Note: the PDK is modified. The flow below ran on IHP SG13G2 with a modified .lib file, in which the cells' delays, pin capacitances and power were randomly rescaled. The results are therefore not those of the original IHP SG13G2. The other PDK files (.lef, .gds, wire RC) are unchanged.

### src/rtl/led_channel_writer.sv
// Parses 2-byte (header, data) frames and loads one LED channel per frame; outputs registered, strobe 1 cycle after data accept.
// in_ready drops only during the one-cycle issue state; a stalled byte is held by the source.
module led_channel_writer #(
   parameter logic [3:0] SYNC_NIBBLE    = 4'hA,
   parameter int         TIMEOUT_CYCLES = 16
) (
   input  logic       clock,
   input  logic       reset,
   input  logic [7:0] in_data,
   input  logic       in_valid,
   output logic       in_ready,
   output logic [7:0] Channel_1_data,
   output logic [7:0] Channel_2_data,
   output logic       Channel_1_enable,
   output logic       Channel_2_enable,
   output logic       selector,
   output logic       frame_error,
   output logic       busy
);
   localparam int CW = $clog2(TIMEOUT_CYCLES + 1);

   typedef struct packed {
      logic [3:0] sync;
      logic [1:0] rsvd;
      logic       sel;
      logic       ch;
   } hdr_t;

   typedef enum logic [1:0] {S_HEADER, S_DATA, S_ISSUE} state_t;

   state_t        state, state_nxt;
   hdr_t          hdr_in;
   logic          hdr_sel_q, hdr_ch_q;
   logic [CW-1:0] idle_cnt, idle_cnt_nxt;
   logic          xfer, hdr_ok, timeout;

   logic [7:0]    ch1_nxt, ch2_nxt;
   logic          en1_nxt, en2_nxt, sel_nxt, err_nxt, rdy_nxt, busy_nxt;

   assign hdr_in  = hdr_t'(in_data);
   assign xfer    = in_valid & in_ready;
   assign hdr_ok  = (hdr_in.sync == SYNC_NIBBLE) && (hdr_in.rsvd == 2'b00);
   // Limit is checked on the registered count, so a byte arriving that same cycle still wins.
   assign timeout = (state == S_DATA) && !xfer && (idle_cnt == CW'(TIMEOUT_CYCLES));

   always_ff @(posedge clock) begin
      if (reset) begin
         state     <= S_HEADER;
         idle_cnt  <= '0;
         hdr_sel_q <= 1'b0;
         hdr_ch_q  <= 1'b0;
      end else begin
         state    <= state_nxt;
         idle_cnt <= idle_cnt_nxt;
         if (state == S_HEADER && xfer && hdr_ok) begin
            hdr_sel_q <= hdr_in.sel;
            hdr_ch_q  <= hdr_in.ch;
         end
      end
   end

   always_comb begin
      state_nxt    = state;
      idle_cnt_nxt = '0;
      case (state)
         S_HEADER: if (xfer && hdr_ok) state_nxt = S_DATA;
         S_DATA: begin
            if (xfer) begin
               state_nxt = S_ISSUE;
            end else if (timeout) begin
               state_nxt = S_HEADER;
            end else begin
               idle_cnt_nxt = idle_cnt + CW'(1);
            end
         end
         S_ISSUE: state_nxt = S_HEADER;
         default: state_nxt = S_HEADER;
      endcase
   end

   always_comb begin
      ch1_nxt  = Channel_1_data;
      ch2_nxt  = Channel_2_data;
      sel_nxt  = selector;
      en1_nxt  = 1'b0;
      en2_nxt  = 1'b0;
      err_nxt  = timeout || (state == S_HEADER && xfer && !hdr_ok);
      rdy_nxt  = (state_nxt != S_ISSUE);
      busy_nxt = (state_nxt != S_HEADER);
      if (state == S_DATA && xfer) begin
         sel_nxt = hdr_sel_q;
         if (hdr_ch_q) begin
            ch2_nxt = in_data;
            en2_nxt = 1'b1;
         end else begin
            ch1_nxt = in_data;
            en1_nxt = 1'b1;
         end
      end
   end

   always_ff @(posedge clock) begin
      if (reset) begin
         Channel_1_data   <= 8'h00;
         Channel_2_data   <= 8'h00;
         Channel_1_enable <= 1'b0;
         Channel_2_enable <= 1'b0;
         selector         <= 1'b0;
         frame_error      <= 1'b0;
         in_ready         <= 1'b1;
         busy             <= 1'b0;
      end else begin
         Channel_1_data   <= ch1_nxt;
         Channel_2_data   <= ch2_nxt;
         Channel_1_enable <= en1_nxt;
         Channel_2_enable <= en2_nxt;
         selector         <= sel_nxt;
         frame_error      <= err_nxt;
         in_ready         <= rdy_nxt;
         busy             <= busy_nxt;
      end
   end

endmodule

### config.mk
export PLATFORM = ihp-sg13g2
export DESIGN_NAME = led_channel_writer
export DESIGN_NICKNAME = d
export VERILOG_FILES = /design/src/rtl/led_channel_writer.sv
export SDC_FILE = /design/constraint.sdc
export NUM_CORES = 1
export LEC_CHECK = 0
export BUFFER_PORTS_ARGS = -buffer_cell sg13g2_buf_2
export CAP_MARGIN = 20
export CORE_MARGIN = 18
export CORE_UTILIZATION = 53
export DETAILED_ROUTE_END_ITERATION = 7
export GPL_TIMING_DRIVEN = 0
export LIB_FILES = /design/modified/sg13g2_stdcell_typ_1p20V_25C.lib
export PLACE_DENSITY = 0.86
export SKIP_LAST_GASP = 1
export SLEW_MARGIN = 20
export SYNTH_ARGS = -nofsm -noshare
export SYNTH_HDL_FRONTEND = slang
export SYNTH_SLANG_ARGS = --single-unit
### constraint.sdc
create_clock -name clock -period 1.3 [get_ports clock]
set_input_delay 0.13 -clock clock [delete_from_list [all_inputs] [get_ports clock]]
set_output_delay 0.13 -clock clock [all_outputs]
set_load 0.01 [all_outputs]
### ihp-sg13g2_excerpts/config.mk
# Some lines of ihp-sg13g2/config.mk
# A value set with ?= is a default, which the design's own settings replace.
export DONT_USE_CELLS += \
sg13g2_lgcp_1 \
sg13g2_sighold \
sg13g2_slgcp_1 \
sg13g2_dfrbp_2
export IO_PLACER_V ?= Metal2
export IO_PLACER_H ?= Metal3
export MIN_ROUTING_LAYER    ?= Metal2
export MAX_ROUTING_LAYER    ?= Metal5
### ihp-sg13g2_excerpts/tech.lef
# Some lines of ihp-sg13g2/lef/sg13g2_tech.lef
LAYER Metal2
  TYPE ROUTING ;
  DIRECTION VERTICAL ;
  PITCH 0.48 ;
  WIDTH 0.20 ;
END Metal2
LAYER Metal3
  TYPE ROUTING ;
  DIRECTION HORIZONTAL ;
  PITCH 0.42 ;
  WIDTH 0.20 ;
END Metal3
LAYER Metal4
  TYPE ROUTING ;
  DIRECTION VERTICAL ;
  PITCH 0.48 ;
  WIDTH 0.20 ;
END Metal4
LAYER Metal5
  TYPE ROUTING ;
  DIRECTION HORIZONTAL ;
  PITCH 0.42 ;
  WIDTH 0.20 ;
END Metal5
# Some lines of ihp-sg13g2/lef/sg13g2_stdcell.lef
SITE CoreSite
  CLASS CORE ;
  SIZE 0.48 BY 3.78 ;
END CoreSite
### ihp-sg13g2_excerpts/setRC.tcl
# Some lines of ihp-sg13g2/setRC.tcl
# kohm/um and pF/um, for estimates until the routed wires are extracted.
set_layer_rc -layer Metal2 -resistance 2.53519E-03 -capacitance 1.69121E-04
set_layer_rc -layer Metal3 -resistance 1.54329E-03 -capacitance 1.82832E-04
set_layer_rc -layer Metal4 -resistance 6.31424E-04 -capacitance 1.66454E-04
set_layer_rc -layer Metal5 -resistance 6.84051E-04 -capacitance 8.57431E-05
set_wire_rc -signal -resistance 2.07259E-03 -capacitance 1.73072E-04
set_wire_rc -clock -resistance 2.48603E-03 -capacitance 1.44812E-04
### ihp-sg13g2_excerpts/modified/cells.lib
/* Modified .lib (not the original IHP SG13G2 values) */
/* Excerpt of the modified library that the flow read. Cells: for some kinds of gate, the type with
   the most total area after synthesis of run 1. Some cells of the worst setup path after layout of
   run 1 are included. Some of that path's arcs have their delay table, with only the index points
   near the path's slews and loads. The other tables are samples, cut to their first index points.
   Other cells, attributes and tables are omitted. */
/* /design/modified/sg13g2_stdcell_typ_1p20V_25C.lib (modified) */
library (sg13g2_stdcell_typ_1p20V_25C) {
  delay_model : table_lookup;
  capacitive_load_unit (1,pf);
  leakage_power_unit : "1pW";
  time_unit : "1ns";
  voltage_unit : "1V";
  nom_voltage : 1.2;
  power_lut_template (POWER_7x7ds1) {
    variable_1 : input_transition_time;
    variable_2 : total_output_net_capacitance;
  }
  lu_table_template (TIMING_DELAY_7x7ds1) {
    variable_1 : input_net_transition;
    variable_2 : total_output_net_capacitance;
  }
  power_lut_template (passive_POWER_7x1ds1) {
    variable_1 : input_transition_time;
  }
  cell (sg13g2_a21oi_1) {
    area : 9.072;
    cell_leakage_power : 82.4234;
    pin (Y) {
      direction : "output";
      function : "!((A1*A2)+B1)";
      timing () {
        related_pin : "A1";
        timing_sense : negative_unate;
        timing_type : combinational;
        cell_rise (TIMING_DELAY_7x7ds1) {
          index_1 ("0.0186, 0.0966, 0.174");
          index_2 ("0.001, 0.0234");
          values ( \
            "0.0389355, 0.148323", \
            "0.0602977, 0.175264", \
            "0.0719914, 0.197915" \
          );
        }
      }
      internal_power () {
        related_pin : "B1";
        rise_power (POWER_7x7ds1) {
          index_1 ("0.0186, 0.0966, 0.174");
          index_2 ("0.001, 0.0234");
          values ( \
            "0.00145515, 0.00174549", \
            "0.00141658, 0.00158401", \
            "0.00151651, 0.00153434" \
          );
        }
      }
    }
    pin (A1) {
      direction : "input";
      capacitance : 0.00286322;
    }
    pin (A2) {
      direction : "input";
      capacitance : 0.00289702;
    }
    pin (B1) {
      direction : "input";
      capacitance : 0.00273438;
    }
  }
  cell (sg13g2_buf_4) {
    area : 14.5152;
    pin (X) {
      direction : "output";
      function : "A";
      timing () {
        related_pin : "A";
        timing_sense : positive_unate;
        timing_type : combinational;
        cell_fall (TIMING_DELAY_7x7ds1) {
          index_1 ("0.0186, 0.0966, 0.174");
          index_2 ("0.001, 0.0936");
          values ( \
            "0.0555757, 0.112715", \
            "0.0888621, 0.146899", \
            "0.110827, 0.170721" \
          );
        }
      }
    }
    pin (A) {
      direction : "input";
      capacitance : 0.00407237;
    }
  }
  cell (sg13g2_buf_8) {
    area : 23.5872;
    cell_leakage_power : 581.86;
    pin (X) {
      direction : "output";
      function : "A";
    }
    pin (A) {
      direction : "input";
      capacitance : 0.00942236;
    }
  }
  cell (sg13g2_dfrbpq_1) {
    area : 48.9888;
    cell_leakage_power : 347.151;
    pin (Q) {
      direction : "output";
      function : "IQ";
      timing () {
        related_pin : "CLK";
        timing_sense : non_unate;
        timing_type : rising_edge;
        cell_rise (TIMING_DELAY_7x7ds1) {
          index_1 ("0.0186, 0.0966, 0.174");
          index_2 ("0.0234, 0.039, 0.0648");
          values ( \
            "0.221556, 0.264872, 0.336742", \
            "0.259702, 0.303134, 0.374646", \
            "0.28525, 0.328671, 0.400172" \
          );
        }
      }
    }
    pin (CLK) {
      direction : "input";
      capacitance : 0.00324053;
      internal_power () {
        rise_power (passive_POWER_7x1ds1) {
          index_1 ("0.0186, 0.0966, 0.174");
          values ( \
            "0.0086165, 0.00831519, 0.00833578" \
          );
        }
      }
    }
    pin (D) {
      direction : "input";
      capacitance : 0.00166096;
    }
    pin (RESET_B) {
      direction : "input";
      capacitance : 0.00595139;
    }
    ff (IQ,IQN) {
      clear : "RESET_B'";
      clocked_on : "CLK";
      next_state : "D";
    }
  }
  cell (sg13g2_inv_1) {
    area : 5.4432;
    cell_leakage_power : 26.4613;
    pin (Y) {
      direction : "output";
      function : "!(A)";
      timing () {
        related_pin : "A";
        timing_sense : negative_unate;
        timing_type : combinational;
        cell_rise (TIMING_DELAY_7x7ds1) {
          index_1 ("0.0186, 0.0966, 0.174");
          index_2 ("0.001, 0.0234, 0.039");
          values ( \
            "0.0224155, 0.0925376, 0.139669", \
            "0.0434184, 0.138843, 0.187853", \
            "0.0539106, 0.175523, 0.230248" \
          );
        }
      }
    }
    pin (A) {
      direction : "input";
      capacitance : 0.00355564;
    }
  }
  cell (sg13g2_mux2_1) {
    area : 18.144;
    cell_leakage_power : 115.779;
    pin (X) {
      direction : "output";
      function : "(!S*A0)+(S*A1)";
      timing () {
        related_pin : "A0";
        timing_sense : positive_unate;
        timing_type : combinational;
        cell_rise (TIMING_DELAY_7x7ds1) {
          index_1 ("0.0186, 0.0966");
          index_2 ("0.001, 0.0234, 0.039");
          values ( \
            "0.0715415, 0.135491, 0.175688", \
            "0.103701, 0.167952, 0.208236" \
          );
        }
      }
    }
    pin (A0) {
      direction : "input";
      capacitance : 0.00311422;
    }
    pin (A1) {
      direction : "input";
      capacitance : 0.00323076;
    }
    pin (S) {
      direction : "input";
      capacitance : 0.00565635;
    }
  }
  cell (sg13g2_nand2b_1) {
    area : 9.072;
    cell_leakage_power : 61.7366;
    pin (Y) {
      direction : "output";
      function : "!(!A_N*B)";
      internal_power () {
        related_pin : "B";
        rise_power (POWER_7x7ds1) {
          index_1 ("0.0186, 0.0966, 0.174");
          index_2 ("0.001, 0.0234");
          values ( \
            "0.00122225, 0.00131385", \
            "0.0011357, 0.00123494", \
            "0.0012137, 0.00119884" \
          );
        }
      }
    }
    pin (A_N) {
      direction : "input";
      capacitance : 0.00201796;
    }
    pin (B) {
      direction : "input";
      capacitance : 0.00272283;
    }
  }
  cell (sg13g2_nand3_1) {
    area : 9.072;
    pin (Y) {
      direction : "output";
      function : "!(A*B*C)";
      timing () {
        related_pin : "B";
        timing_sense : negative_unate;
        timing_type : combinational;
        cell_fall (TIMING_DELAY_7x7ds1) {
          index_1 ("0.0966, 0.174, 0.3294");
          index_2 ("0.001, 0.0234");
          values ( \
            "0.0816799, 0.229757", \
            "0.09933, 0.262249", \
            "0.123128, 0.317783" \
          );
        }
      }
    }
    pin (A) {
      direction : "input";
      capacitance : 0.00259179;
    }
    pin (B) {
      direction : "input";
      capacitance : 0.00270854;
    }
    pin (C) {
      direction : "input";
      capacitance : 0.00268125;
    }
  }
  cell (sg13g2_nor2b_1) {
    area : 9.072;
    cell_leakage_power : 78.1548;
    pin (Y) {
      direction : "output";
      function : "!(A+!B_N)";
    }
    pin (A) {
      direction : "input";
      capacitance : 0.00388823;
    }
    pin (B_N) {
      direction : "input";
      capacitance : 0.00301369;
    }
  }
  cell (sg13g2_nor3_2) {
    area : 16.3296;
    pin (Y) {
      direction : "output";
      function : "!(A+B+C)";
      timing () {
        related_pin : "A";
        timing_sense : negative_unate;
        timing_type : combinational;
        cell_rise (TIMING_DELAY_7x7ds1) {
          index_1 ("0.0186, 0.0966");
          index_2 ("0.001, 0.0468, 0.078");
          values ( \
            "0.0830863, 0.32667, 0.490077", \
            "0.11292, 0.359226, 0.523224" \
          );
        }
      }
    }
    pin (A) {
      direction : "input";
      capacitance : 0.00766039;
    }
    pin (B) {
      direction : "input";
      capacitance : 0.00764989;
    }
    pin (C) {
      direction : "input";
      capacitance : 0.00741056;
    }
  }
  cell (sg13g2_o21ai_1) {
    area : 9.072;
    cell_leakage_power : 81.0496;
    pin (Y) {
      direction : "output";
      function : "!((A1+A2)*B1)";
      timing () {
        related_pin : "A1";
        timing_sense : negative_unate;
        timing_type : combinational;
        cell_rise (TIMING_DELAY_7x7ds1) {
          index_1 ("0.0186, 0.0966");
          index_2 ("0.001, 0.0234, 0.039");
          values ( \
            "0.0875624, 0.292951, 0.433589", \
            "0.124906, 0.335402, 0.47641" \
          );
        }
      }
    }
    pin (A1) {
      direction : "input";
      capacitance : 0.00424815;
    }
    pin (A2) {
      direction : "input";
      capacitance : 0.00420916;
    }
    pin (B1) {
      direction : "input";
      capacitance : 0.00404413;
    }
  }
  cell (sg13g2_or4_1) {
    area : 14.5152;
    cell_leakage_power : 60.8134;
    pin (X) {
      direction : "output";
      function : "(A+B+C+D)";
      timing () {
        related_pin : "A";
        timing_sense : positive_unate;
        timing_type : combinational;
        cell_rise (TIMING_DELAY_7x7ds1) {
          index_1 ("0.0186, 0.0966, 0.174");
          index_2 ("0.001, 0.0234");
          values ( \
            "0.086464, 0.175604", \
            "0.141606, 0.230551", \
            "0.179711, 0.270236" \
          );
        }
      }
    }
    pin (A) {
      direction : "input";
      capacitance : 0.00261373;
    }
    pin (B) {
      direction : "input";
      capacitance : 0.00252212;
    }
    pin (C) {
      direction : "input";
      capacitance : 0.00248903;
    }
    pin (D) {
      direction : "input";
      capacitance : 0.00240611;
    }
  }
  cell (sg13g2_tiehi) {
    area : 7.2576;
    cell_leakage_power : 24.3878;
    pin (L_HI) {
      direction : "output";
      function : "1";
    }
  }
  cell (sg13g2_xor2_1) {
    area : 14.5152;
    cell_leakage_power : 114.587;
    pin (X) {
      direction : "output";
      function : "(A^B)";
      timing () {
        related_pin : "A";
        timing_sense : non_unate;
        timing_type : combinational;
        cell_rise (TIMING_DELAY_7x7ds1) {
          index_1 ("0.0186, 0.0966");
          index_2 ("0.001, 0.0234");
          values ( \
            "0.0552026, 0.179227", \
            "0.0820992, 0.210341" \
          );
        }
      }
    }
    pin (A) {
      direction : "input";
      capacitance : 0.00769866;
    }
    pin (B) {
      direction : "input";
      capacitance : 0.00688172;
    }
  }
}
# results with the modified .lib
After elaboration in Yosys (flattened, before gate mapping) --
Index checks and enable logic that the tools add are counted.
Cells by class: reduce and logical (&&, ||, !) cells 18, multiplexer cells 6, eq/ne operators 4, bitwise logic cells 4, $add $sub $neg 1
Operators with widths (count):
- 1-bit logical AND | 8
- 2-bit two-way mux | 3
- 5-bit by 1-bit adder with 5-bit output, second input constant | 1
- 5-bit == test, second input constant | 1
- 4-bit == test, second input constant | 1
- 2-bit zero test | 2
- 2-bit one-hot mux with 2 select lines | 1
- 2-bit AND reduction | 2
- 4-bit OR reduction | 1
- 1-bit inverter | 3
- 2-bit by 1-bit == test with 1-bit output, second input constant | 1
- 1-bit zero test | 2
- 1-bit two-way mux | 2
- 2-bit != test, second input constant | 1
- 2-bit nonzero test | 1
- 2-bit OR reduction | 1
- 1-bit AND | 1
- 1-bit logical OR | 1
Storage, ports and cells: logic and storage cells 45, output and inout bits 22, bits of input ports 11, register bits after elaboration 31

Logic depth before layout (Yosys ltp) --
Gate-level depths: netlist of run 1.
word-level depth 8, mapped depth 5, gate-level depth less buffers 4

Least setup slack after synthesis of run 1 --
No wires, ideal clock.
path kind reg-to-reg, start register state[0], end register Channel_1_data[7], clock period less this slack 1.050 ns, arrival time 0.928 ns, setup slack 0.250 ns, path buffers 1, data required time 1.178 ns, cell stages (with the launch flop) 6, library setup time 0.122 ns, path through dfrbpq_1 > nand3_1 > nor3_2 > buf_8 > nand2b_1 > a21oi_1
On the way: longest elaborated chain between the ends 3
Ends and longest elaborated chain:
- start: declaration | RTL line 31 | state_t state, state_nxt;
- start signal: assignment | RTL line 53 | state <= state_nxt;
- 2-bit by 1-bit == test with 1-bit output | RTL line 90 | if (state == S_DATA && xfer) begin
- 1-bit logical AND | RTL line 90
- 2-bit AND reduction (no source line)
- end signal: assignment | RTL line 113 | Channel_1_data <= ch1_nxt;
- end: declaration | RTL line 12 | output logic [7:0] Channel_1_data,
No other way between the ends. A chain may end at the register's enable or synchronous reset.

Worst setup path after layout of run 1 --
start register state[0], end register Channel_2_enable
On the way: longest elaborated chain between the ends 4
Ends and longest elaborated chain:
- 2-bit by 1-bit == test with 1-bit output | RTL line 90
- 1-bit logical AND | RTL line 90
- 1-bit inverter (no source line)
- 2-bit OR reduction (no source line)
- end signal: assignment | RTL line 116 | Channel_2_enable <= en2_nxt;
- end: declaration | RTL line 15 | output logic Channel_2_enable,
No other way between the ends.

The excerpt's cells in the synthesized netlist of run 1 --
Cells by type:
- dfrbpq_1 | count 31, area 1518.7 µm²
- nand2b_1 | count 20, area 181.4 µm²
- a21oi_1 | count 17, area 154.2 µm²
- nor2b_1 | count 8, area 72.6 µm²
- buf_8 | count 2, area 47.2 µm²
- o21ai_1 | count 5, area 45.4 µm²
- mux2_1 | count 2, area 36.3 µm²
- nand3_1 | count 4, area 36.3 µm²
- nor3_2 | count 2, area 32.7 µm²
- or4_1 | count 2, area 29.0 µm²
- xor2_1 | count 2, area 29.0 µm²
- inv_1 | count 3, area 16.3 µm²
- tiehi | count 1, area 7.3 µm²
- types not in the excerpt (10) | count 42, area 344.7 µm²
- all cells | count 141, area 2551.0 µm²

Cell delays on the worst setup path of the routed design of run 1 --
With extracted wires. A load is pins plus wire; the timer also models wire resistance, so a delay can differ from the table's value at that load.
Launch: path kind reg-to-reg, clock arrival at the launching flip-flop 0.2109 ns
Arc by arc:
- dfrbpq_1 | pins CLK->Q, transitions rise->rise, input wire delay 0.0000 ns, input slew 0.0524 ns, load 0.0287 pF, arc delay 0.2525 ns, output arrival 0.4634 ns
- nand3_1 | pins B->Y, transitions rise->fall, input wire delay 0.0003 ns, input slew 0.1220 ns, load 0.0066 pF, arc delay 0.1260 ns, output arrival 0.5897 ns
- buf_4 | pins A->X, transitions fall->fall, input wire delay 0.0001 ns, input slew 0.0885 ns, load 0.0308 pF, arc delay 0.1037 ns, output arrival 0.6934 ns
- nor3_2 | pins A->Y, transitions fall->rise, input wire delay 0.0009 ns, input slew 0.0346 ns, load 0.0176 pF, arc delay 0.1775 ns, output arrival 0.8718 ns
- buf_8 | pins A->X, transitions rise->rise, input wire delay 0.0003 ns, input slew 0.1763 ns, load 0.0127 pF, arc delay 0.1100 ns, output arrival 0.9821 ns
- buf_1 | pins A->X, transitions rise->rise, input wire delay 0.0001 ns, input slew 0.0247 ns, load 0.0313 pF, arc delay 0.1242 ns, output arrival 1.1064 ns
- nor2b_1 | pins B_N->Y, transitions rise->rise, input wire delay 0.0005 ns, input slew 0.1185 ns, load 0.0038 pF, arc delay 0.1520 ns, output arrival 1.2589 ns
At the end point: arrival time 1.2589 ns, data required time 1.3757 ns, setup slack 0.1168 ns

# results with the modified .lib
==> results of run 1 <==
metrics by stage:
step / hold WS (ns) / cells / worst slack, ns / setup TNS (ns)
final: 0.0868 / 224 / 0.117 / 0
after global routing: 0.0732 / 224 / 0.00871 / 0
after CTS: 0.0773 / 220 / -0.00575 / -0.00575
after global placement: 0.274 / 202 / 0.0473 / 0
after detailed placement: 0.286 / 208 / -0.136 / -1.57
after floorplan: 0.228 / 171 / 0.250 / 0
state kept, by name, indices dropped and copies added (netlist names):
| name | flops |
|---|---|
| hdr_ch_q | 1 |
| Channel_1_enable | 1 |
| hdr_sel_q | 1 |
| idle_cnt | 5 |
| Channel_2_enable | 1 |
| selector | 1 |
| state | 2 |
| Channel_1_data | 8 |
| Channel_2_data | 8 |
| in_ready | 1 |
| busy | 1 |
| frame_error | 1 |
repair_timing:
item / in CTS / in global routing
hold buffers: 0 / 0
setup buffers: 2 / 4
cloned: 0 / 0
setup endpoints to repair: 15 / 19
endpoints found under the hold margin: 0 / 0
pin swaps: 2 / 2
worst max-delay path by stage:
stage	start	to	slack (ns)
floorplan	state[0]$_SDFF_PP0_	Channel_1_data[7]$_SDFFE_PP0P_	0.25
global placement	state[0]$_SDFF_PP0_	Channel_2_enable$_SDFF_PP0_	0.05
detailed placement	state[0]$_SDFF_PP0_	Channel_1_enable$_SDFF_PP0_	-0.14
CTS	state[0]$_SDFF_PP0_	Channel_1_enable$_SDFF_PP0_	-0.006
global route	state[0]$_SDFF_PP0_	Channel_1_enable$_SDFF_PP0_	0.009
finish	state[0]$_SDFF_PP0_	Channel_2_enable$_SDFF_PP0_	0.12
cells by family after synthesis:
kind of cell,synth area share (%)
simple gates,25.5
flops,59.5
compound gates,7.82
buf+inv,3.70
xor+xnor,1.71
mux,1.42
other cells,0.284
power breakdown:
| part | internal (uW) | switching, uW | total (uW) |
|---|---|---|---|
| logic | 12.6 | 33.8 | 46.4 |
| registers | 1000 | 0.713 | 1000 |
| clock network | 113 | 225 | 339 |
cell usage after synthesis:
cell / n / share of area [%]
a21oi_1: 17 / 6.0
nor3_2: 2 / 1.3
xnor2_1: 1 / 0.57
buf_1: 3 / 0.85
or4_1: 2 / 1.1
nand3_1: 4 / 1.4
nor4_1: 1 / 0.43
nand2_1: 22 / 6.3
nand3b_1: 1 / 0.50
buf_2: 1 / 0.36
nor2b_1: 8 / 2.8
o21ai_1: 5 / 1.8
dfrbpq_1: 31 / 60
nand2b_1: 20 / 7.1
nand4_1: 1 / 0.43
tiehi: 1 / 0.28
buf_8: 2 / 1.8
nor4_2: 1 / 0.85
nor3_1: 2 / 0.71
mux2_1: 2 / 1.4
xor2_1: 2 / 1.1
nor2_1: 9 / 2.6
inv_1: 3 / 0.64
layer usage:
layer / up-vias / share of wire, % / GRT usage [%] / wire length [microns]
Metal5: - / 0 / 0 / 0
Metal4: 0 / 2.1 / 0 / 96
Metal3: 21 / 40 / 8.78 / 1870
Metal2: 510 / 58 / 17.0 / 2710
Metal1: 621 / - / - / -
layout make-up:
type | instances | share of cell area (%)
Timing Repair Buffer | 43 | 11.8
Buffer | 6 | 2.41
Sequential cell | 31 | 46.9
Inverter | 3 | 0.504
Clock inverter | 1 | 0.168
Clock buffer | 9 | 2.52
Tie cell | 31 | 6.95
Multi-Input combinational cell | 100 | 28.7
worst max-delay path, delay by kind of cell, from the launching register on:
family,cells,cell delay [ns]
flops,1,0.25
simple gates,3,0.46
buf+inv,3,0.33
==> metrics, run 1 <==
Seq cells post-synth 31; routed via count 1,152; critical path type reg2reg; Final Hold Fails 0; commonest cells after routing, fill and taps aside buf_2 (41), dfrbpq_1 (31), tiehi (31); clk sinks 31; final WL 4670 microns; Area after DPL 3090 sq um; R2R Path End Channel_2_enable$_SDFF_PP0_; Placeable Area 4700 sq um; Reg-to-Reg Start state[0]$_SDFF_PP0_; grt total ovfl 0; first-pass GRT wire length 7120 microns; cts repair resizes 0; Clock transition at path regs 0.05 ns; Tot GR Track Use 6.18%; CTS tree done; vias in the first global route 1,142; Netlist cell types 23; Hold Path Stages 3; Static Leak 0.0546 uW; WP data arrival 1.26 ns; cell area after synthesis 2550 sq um; Worst path max stage delay 0.25 ns; post-route ant nets 0; worst vdd ir 0.00351 V; worst-path fanout max 8; Die Span X 105 microns; maximum clock insertion buffer count 2; min-delay worst type in2reg; Tapcells 0; 1st-iter DRT viols 70; TritonCTS buffer count 9; ANT cells 0; # rows 18; worst path cell trace nand3_1 > buf_4 > nor3_2 > buf_8 > buf_1 > nor2b_1; Final Setup Violations 0; initial antenna violation count 0; number of iterations in the first detailed-routing pass 4; r2r worst-path depth 6; Hold Path End Channel_2_data[1]$_SDFFE_PP0P_; port bufs 31; reg-to-reg setup timing slack 0.12 ns; # Max-Cap Violations 0; die height 105 microns; Reg area 1520 sq um; finished layout cell area 3240 sq um; die area 11,100 sq um; H-tree levels 3; power per cell area 428 nW/um^2; largest net degree at the start of global routing 9; Syn-to-layout area delta 27.0%; fmax 845 MHz; worst relative slew slack 89.1%; RSZ-0062 raised after global routing no; Power Total 1390 uW; status complete, no violations; pins over their fanout limit 0; Worst setup SP type flop; nets 236; Initial Util 54.2%; Seq/Total Area, Yosys 59.5%; fin crit period 1.18 ns; Residual DRC 0; root buf cell buf_2; Filler Cell Count 231; post-DP HPWL 3610 microns; gpl congestion 0.527; worst skew pair latency 0.21 ns; slowest CP cell dfrbpq_1; Slew Viols, Final 0; worst endpoint required time 1.38 ns; post-synthesis cell count 141; Worst-Margin Slew 0.273 ns; Yosys warning count 1; Clock Skew 0.00731 ns; via/cell ratio 5.14; commonest non-fill, non-tap cell in the layout buf_2; Hold Crit Start in_data[1]; wire per inst 20.9 microns; IO Count 33; fin crit share 91.0%; multi-input logic area 931 sq um; share of layout cells above drive strength 1 21.4%; Critical Path Sink Type flop; final core occ 68.9%; syn avg cell area 18.1 sq um
Power figures use the tool's default switching activity.
==> inputs of run 2 (changes only) <==
ABC_AREA = 1   (was default)
CORE_UTILIZATION = 57   (was 53)
PLACE_DENSITY = 0.91   (was 0.86)
clock period = 1.47 ns   (was 1.3 ns; I/O delays follow)
# results with the modified .lib
==> metrics, run 2 <==
first-pass GRT wire length 7440 microns (was 7120 microns); Critical Path Sink Type flop (unchanged); WP data arrival 1.23 ns (was 1.26 ns); vias in the first global route 1,255 (was 1,142); cts repair resizes 0 (unchanged); CTS tree done (unchanged); worst hold slack 0.0992 ns (was 0.0868 ns); Internal 997 uW (was 1130 uW); # rows 17 (was 18); share of layout cells above drive strength 1 21.7% (was 21.4%); slowest CP cell dfrbpq_1 (unchanged); critical path type reg2reg (unchanged); fmax 861 MHz (was 845 MHz); post-synthesis xor/xnor area fraction 0.578% (was 1.71%); cell area after synthesis 2510 sq um (was 2550 sq um); post-DP HPWL 3530 microns (was 3610 microns); Initial Util 59.4% (was 54.2%); worst-path fanout max 8 (unchanged); Netlist cell types 19 (was 23); Placeable Area 4230 sq um (was 4700 sq um); post-synthesis cell count 154 (was 141); Die Span X 102 microns (was 105 microns); r2r worst-path depth 8 (was 6); gpl congestion 0.503 (was 0.527); Power Total 1220 uW (was 1390 uW); post-route ant nets 0 (unchanged); Static Leak 0.0424 uW (was 0.0546 uW); Top FF cell, synth dfrbpq_1 (unchanged); Switch Pwr 226 uW (was 260 uW); Worst-Margin Slew 0.244 ns (was 0.273 ns); root buf cell buf_2 (unchanged); post-placement setup slack 0.335 ns (was -0.136 ns); Yosys top cell area share 60.5% (was 59.5%); commonest cells after routing, fill and taps aside nand2_1 (46), buf_2 (41), dfrbpq_1 (31), tiehi (31), a21oi_1 (24) (was buf_2 (41), dfrbpq_1 (31), tiehi (31)); Seq/Total Area, Yosys 60.5% (was 59.5%); ANT cells 0 (unchanged); maximum clock insertion buffer count 2 (unchanged); worst endpoint required time 1.54 ns (was 1.38 ns); port bufs 32 (was 31); Clock Skew 0.00585 ns (was 0.00731 ns); Synth area leader dfrbpq_1 (unchanged); Final Hold Fails 0 (unchanged); largest net degree at the start of global routing 9 (unchanged); number of iterations in the first detailed-routing pass 4 (unchanged); Tot GR Track Use 6.57% (was 6.18%); Seq cells post-synth 31 (unchanged); Filler Cell Count 208 (was 231); power per cell area 390 nW/um^2 (was 428 nW/um^2); sequential share of power 72.4% (was 72.2%); Hold Crit Start reset (was in_data[1]); R2R Path End Channel_1_data[0]$_SDFFE_PP0P_ (was Channel_2_enable$_SDFF_PP0_); area share of and/or/nand/nor cells after synthesis 23.6% (was 25.5%); Yosys warning count 1 (unchanged); Largest regs Channel_1_data: 8 flops, Channel_2_data: 8 flops, idle_cnt: 5 flops (unchanged); die height 102 microns (was 105 microns); routed via count 1,142 (was 1,152); wire per inst 19.4 microns (was 20.9 microns); Worst setup SP type flop (unchanged); fin crit share 79.0% (was 91.0%); fin cells 230 (was 224); count leader, synth nand2_1 (was dfrbpq_1); most frequent cells after synthesis nand2_1 (46), dfrbpq_1 (31), a21oi_1 (24) (was dfrbpq_1 (31), nand2_1 (22), nand2b_1 (20)); via/cell ratio 4.97 (was 5.14); clock power share 24.2% (was 24.4%); RSZ-0062 raised after global routing no (unchanged); Critical Path Start state[0]$_SDFF_PP0_ (unchanged); post-synthesis compound-gate area fraction 9.04% (was 7.82%); Reg area 1520 sq um (unchanged); status complete, no violations (unchanged); syn avg cell area 16.3 sq um (was 18.1 sq um); Syn-to-layout area delta 24.9% (was 27.0%); reg-to-reg setup timing slack 0.31 ns (was 0.12 ns); switching part of the total 18.5% (was 18.7%); worst path cell trace inv_4 > nor2_2 > nand2b_2 > buf_4 > nor2_2 > buf_1 > nand2_1 > a21oi_1 (was nand3_1 > buf_4 > nor3_2 > buf_8 > buf_1 > nor2b_1); 1st-iter DRT viols 90 (was 70); Setup Total Neg Slack 0 ns (unchanged); multi-input logic area 835 sq um (was 931 sq um); Clock transition at path regs 0.04 ns (was 0.05 ns); H-tree levels 3 (unchanged); Hold Path End state[0]$_SDFF_PP0_ (was Channel_2_data[1]$_SDFFE_PP0P_); fin crit period 1.16 ns (was 1.18 ns); worst skew pair latency 0.20 ns (was 0.21 ns); largest family of logic cells by synthesized area simple AND/OR/NAND/NOR gates (unchanged); grt total ovfl 0 (unchanged); die area 10,500 sq um (was 11,100 sq um); IO Count 33 (unchanged); hold_buf cts 0 (unchanged); part of the power in combinational logic 3.4% (was 3.3%); final WL 4470 microns (was 4670 microns); worst relative slew slack 90.3% (was 89.1%); PnR worst setup slack 0.308 ns (was 0.117 ns); post-synthesis mux area share 0% (was 1.42%); nets 242 (was 236); Residual DRC 0 (unchanged); worst vdd ir 0.00253 V (was 0.00351 V); placed cell count 220 (was 208); Hold Path Stages 2 (was 3); Final Setup Violations 0 (unchanged); initial antenna violation count 0 (unchanged); CP dominant cell by count nor2_2; Worst path max stage delay 0.21 ns (was 0.25 ns); clk sinks 31 (unchanged); pins over their fanout limit 0 (unchanged); Reg-to-Reg Start state[0]$_SDFF_PP0_ (unchanged); Area contributors post-synth dfrbpq_1 (61%), nand2_1 (13%), a21oi_1 (8.7%), inv_1 (3.5%), nor2_1 (2.6%) (was dfrbpq_1 (60%), nand2b_1 (7.1%), nand2_1 (6.3%), a21oi_1 (6.0%), nor2b_1 (2.8%)); commonest non-fill, non-tap cell in the layout nand2_1 (was buf_2); Tapcells 0 (unchanged); min-delay worst type in2reg (unchanged); Slew Viols, Final 0 (unchanged); TritonCTS buffer count 9 (unchanged); Setup Fix Bufs, Post-CTS 0 (was 2); # Max-Cap Violations 0 (unchanged)
## run 2: cell count changes after synthesis, moves of 3 or more
cell      change
nand2_1      +24
nand2b_1     -16
inv_1        +13
a21oi_1       +7
nor2b_1       -7
o21ai_1       -4
inv_4         +3
nor2_2        +3
## run 2: worst max path at each step
stage                                          end  depth (start not counted)  slack [ns]
floorplan           Channel_1_data[0]$_SDFFE_PP0P_                          7        0.55
global placement    Channel_2_data[3]$_SDFFE_PP0P_                          8        0.41
detailed placement  Channel_2_data[2]$_SDFFE_PP0P_                          9        0.33
CTS                 Channel_1_data[0]$_SDFFE_PP0P_                          8        0.32
global route        Channel_1_data[0]$_SDFFE_PP0P_                          8        0.22
finish              Channel_1_data[0]$_SDFFE_PP0P_                          8        0.31
## run 2: worst max-delay path: cells and delay by family, from the launching register on
| kind | cells | cell delay, ns |
|---|---|---|
| AOI/OAI and AO/OA | 1 | 0.10 |
| DFF | 1 | 0.21 |
| buffers and inverters | 3 | 0.33 |
| and+or+nand+nor | 4 | 0.40 |
## run 2: final cells by class
class                           count  share of cell area (%)
Inverter                           19                    3.82
Clock buffer                        9                    2.61
Sequential cell                    31                    48.5
Buffer                              3                   0.926
Multi-Input combinational cell    100                    26.6
Clock inverter                      1                   0.174
Timing Repair Buffer               36                    10.2
Tie cell                           31                    7.18
## run 2: kinds of logic after synthesis
family,Yosys count
AO/OA/AOI/OAI,25
AND/OR/NAND/NOR,74
XOR/XNOR,1
flip-flops,31
buffers and inverters,22
other,1
## run 2: power by group through the flow
stage               Clock, uW  Combinational, uW  Sequential [uW]
floorplan                   0               20.3              899
global placement            0               38.0              898
detailed placement          0               39.7              898
CTS                       303               39.9              886
global route              334               47.0              884
finish                    296               41.5              886
## run 2: through the flow
stage	instance area, sq um	util [%]
final	3130	74.2
after detailed placement	3050	72.1
after CTS	3130	74.2
after global placement	3020	71.4
after floorplan	2730	-
after global routing	3130	74.2
## run 2: layer usage
layer   up-vias  GRT usage [%]  wire [microns]
Metal1      629              -               -
Metal4        0          0.186             107
Metal5        -              0               0
Metal3       25           9.97            1900
Metal2      488           17.1            2460
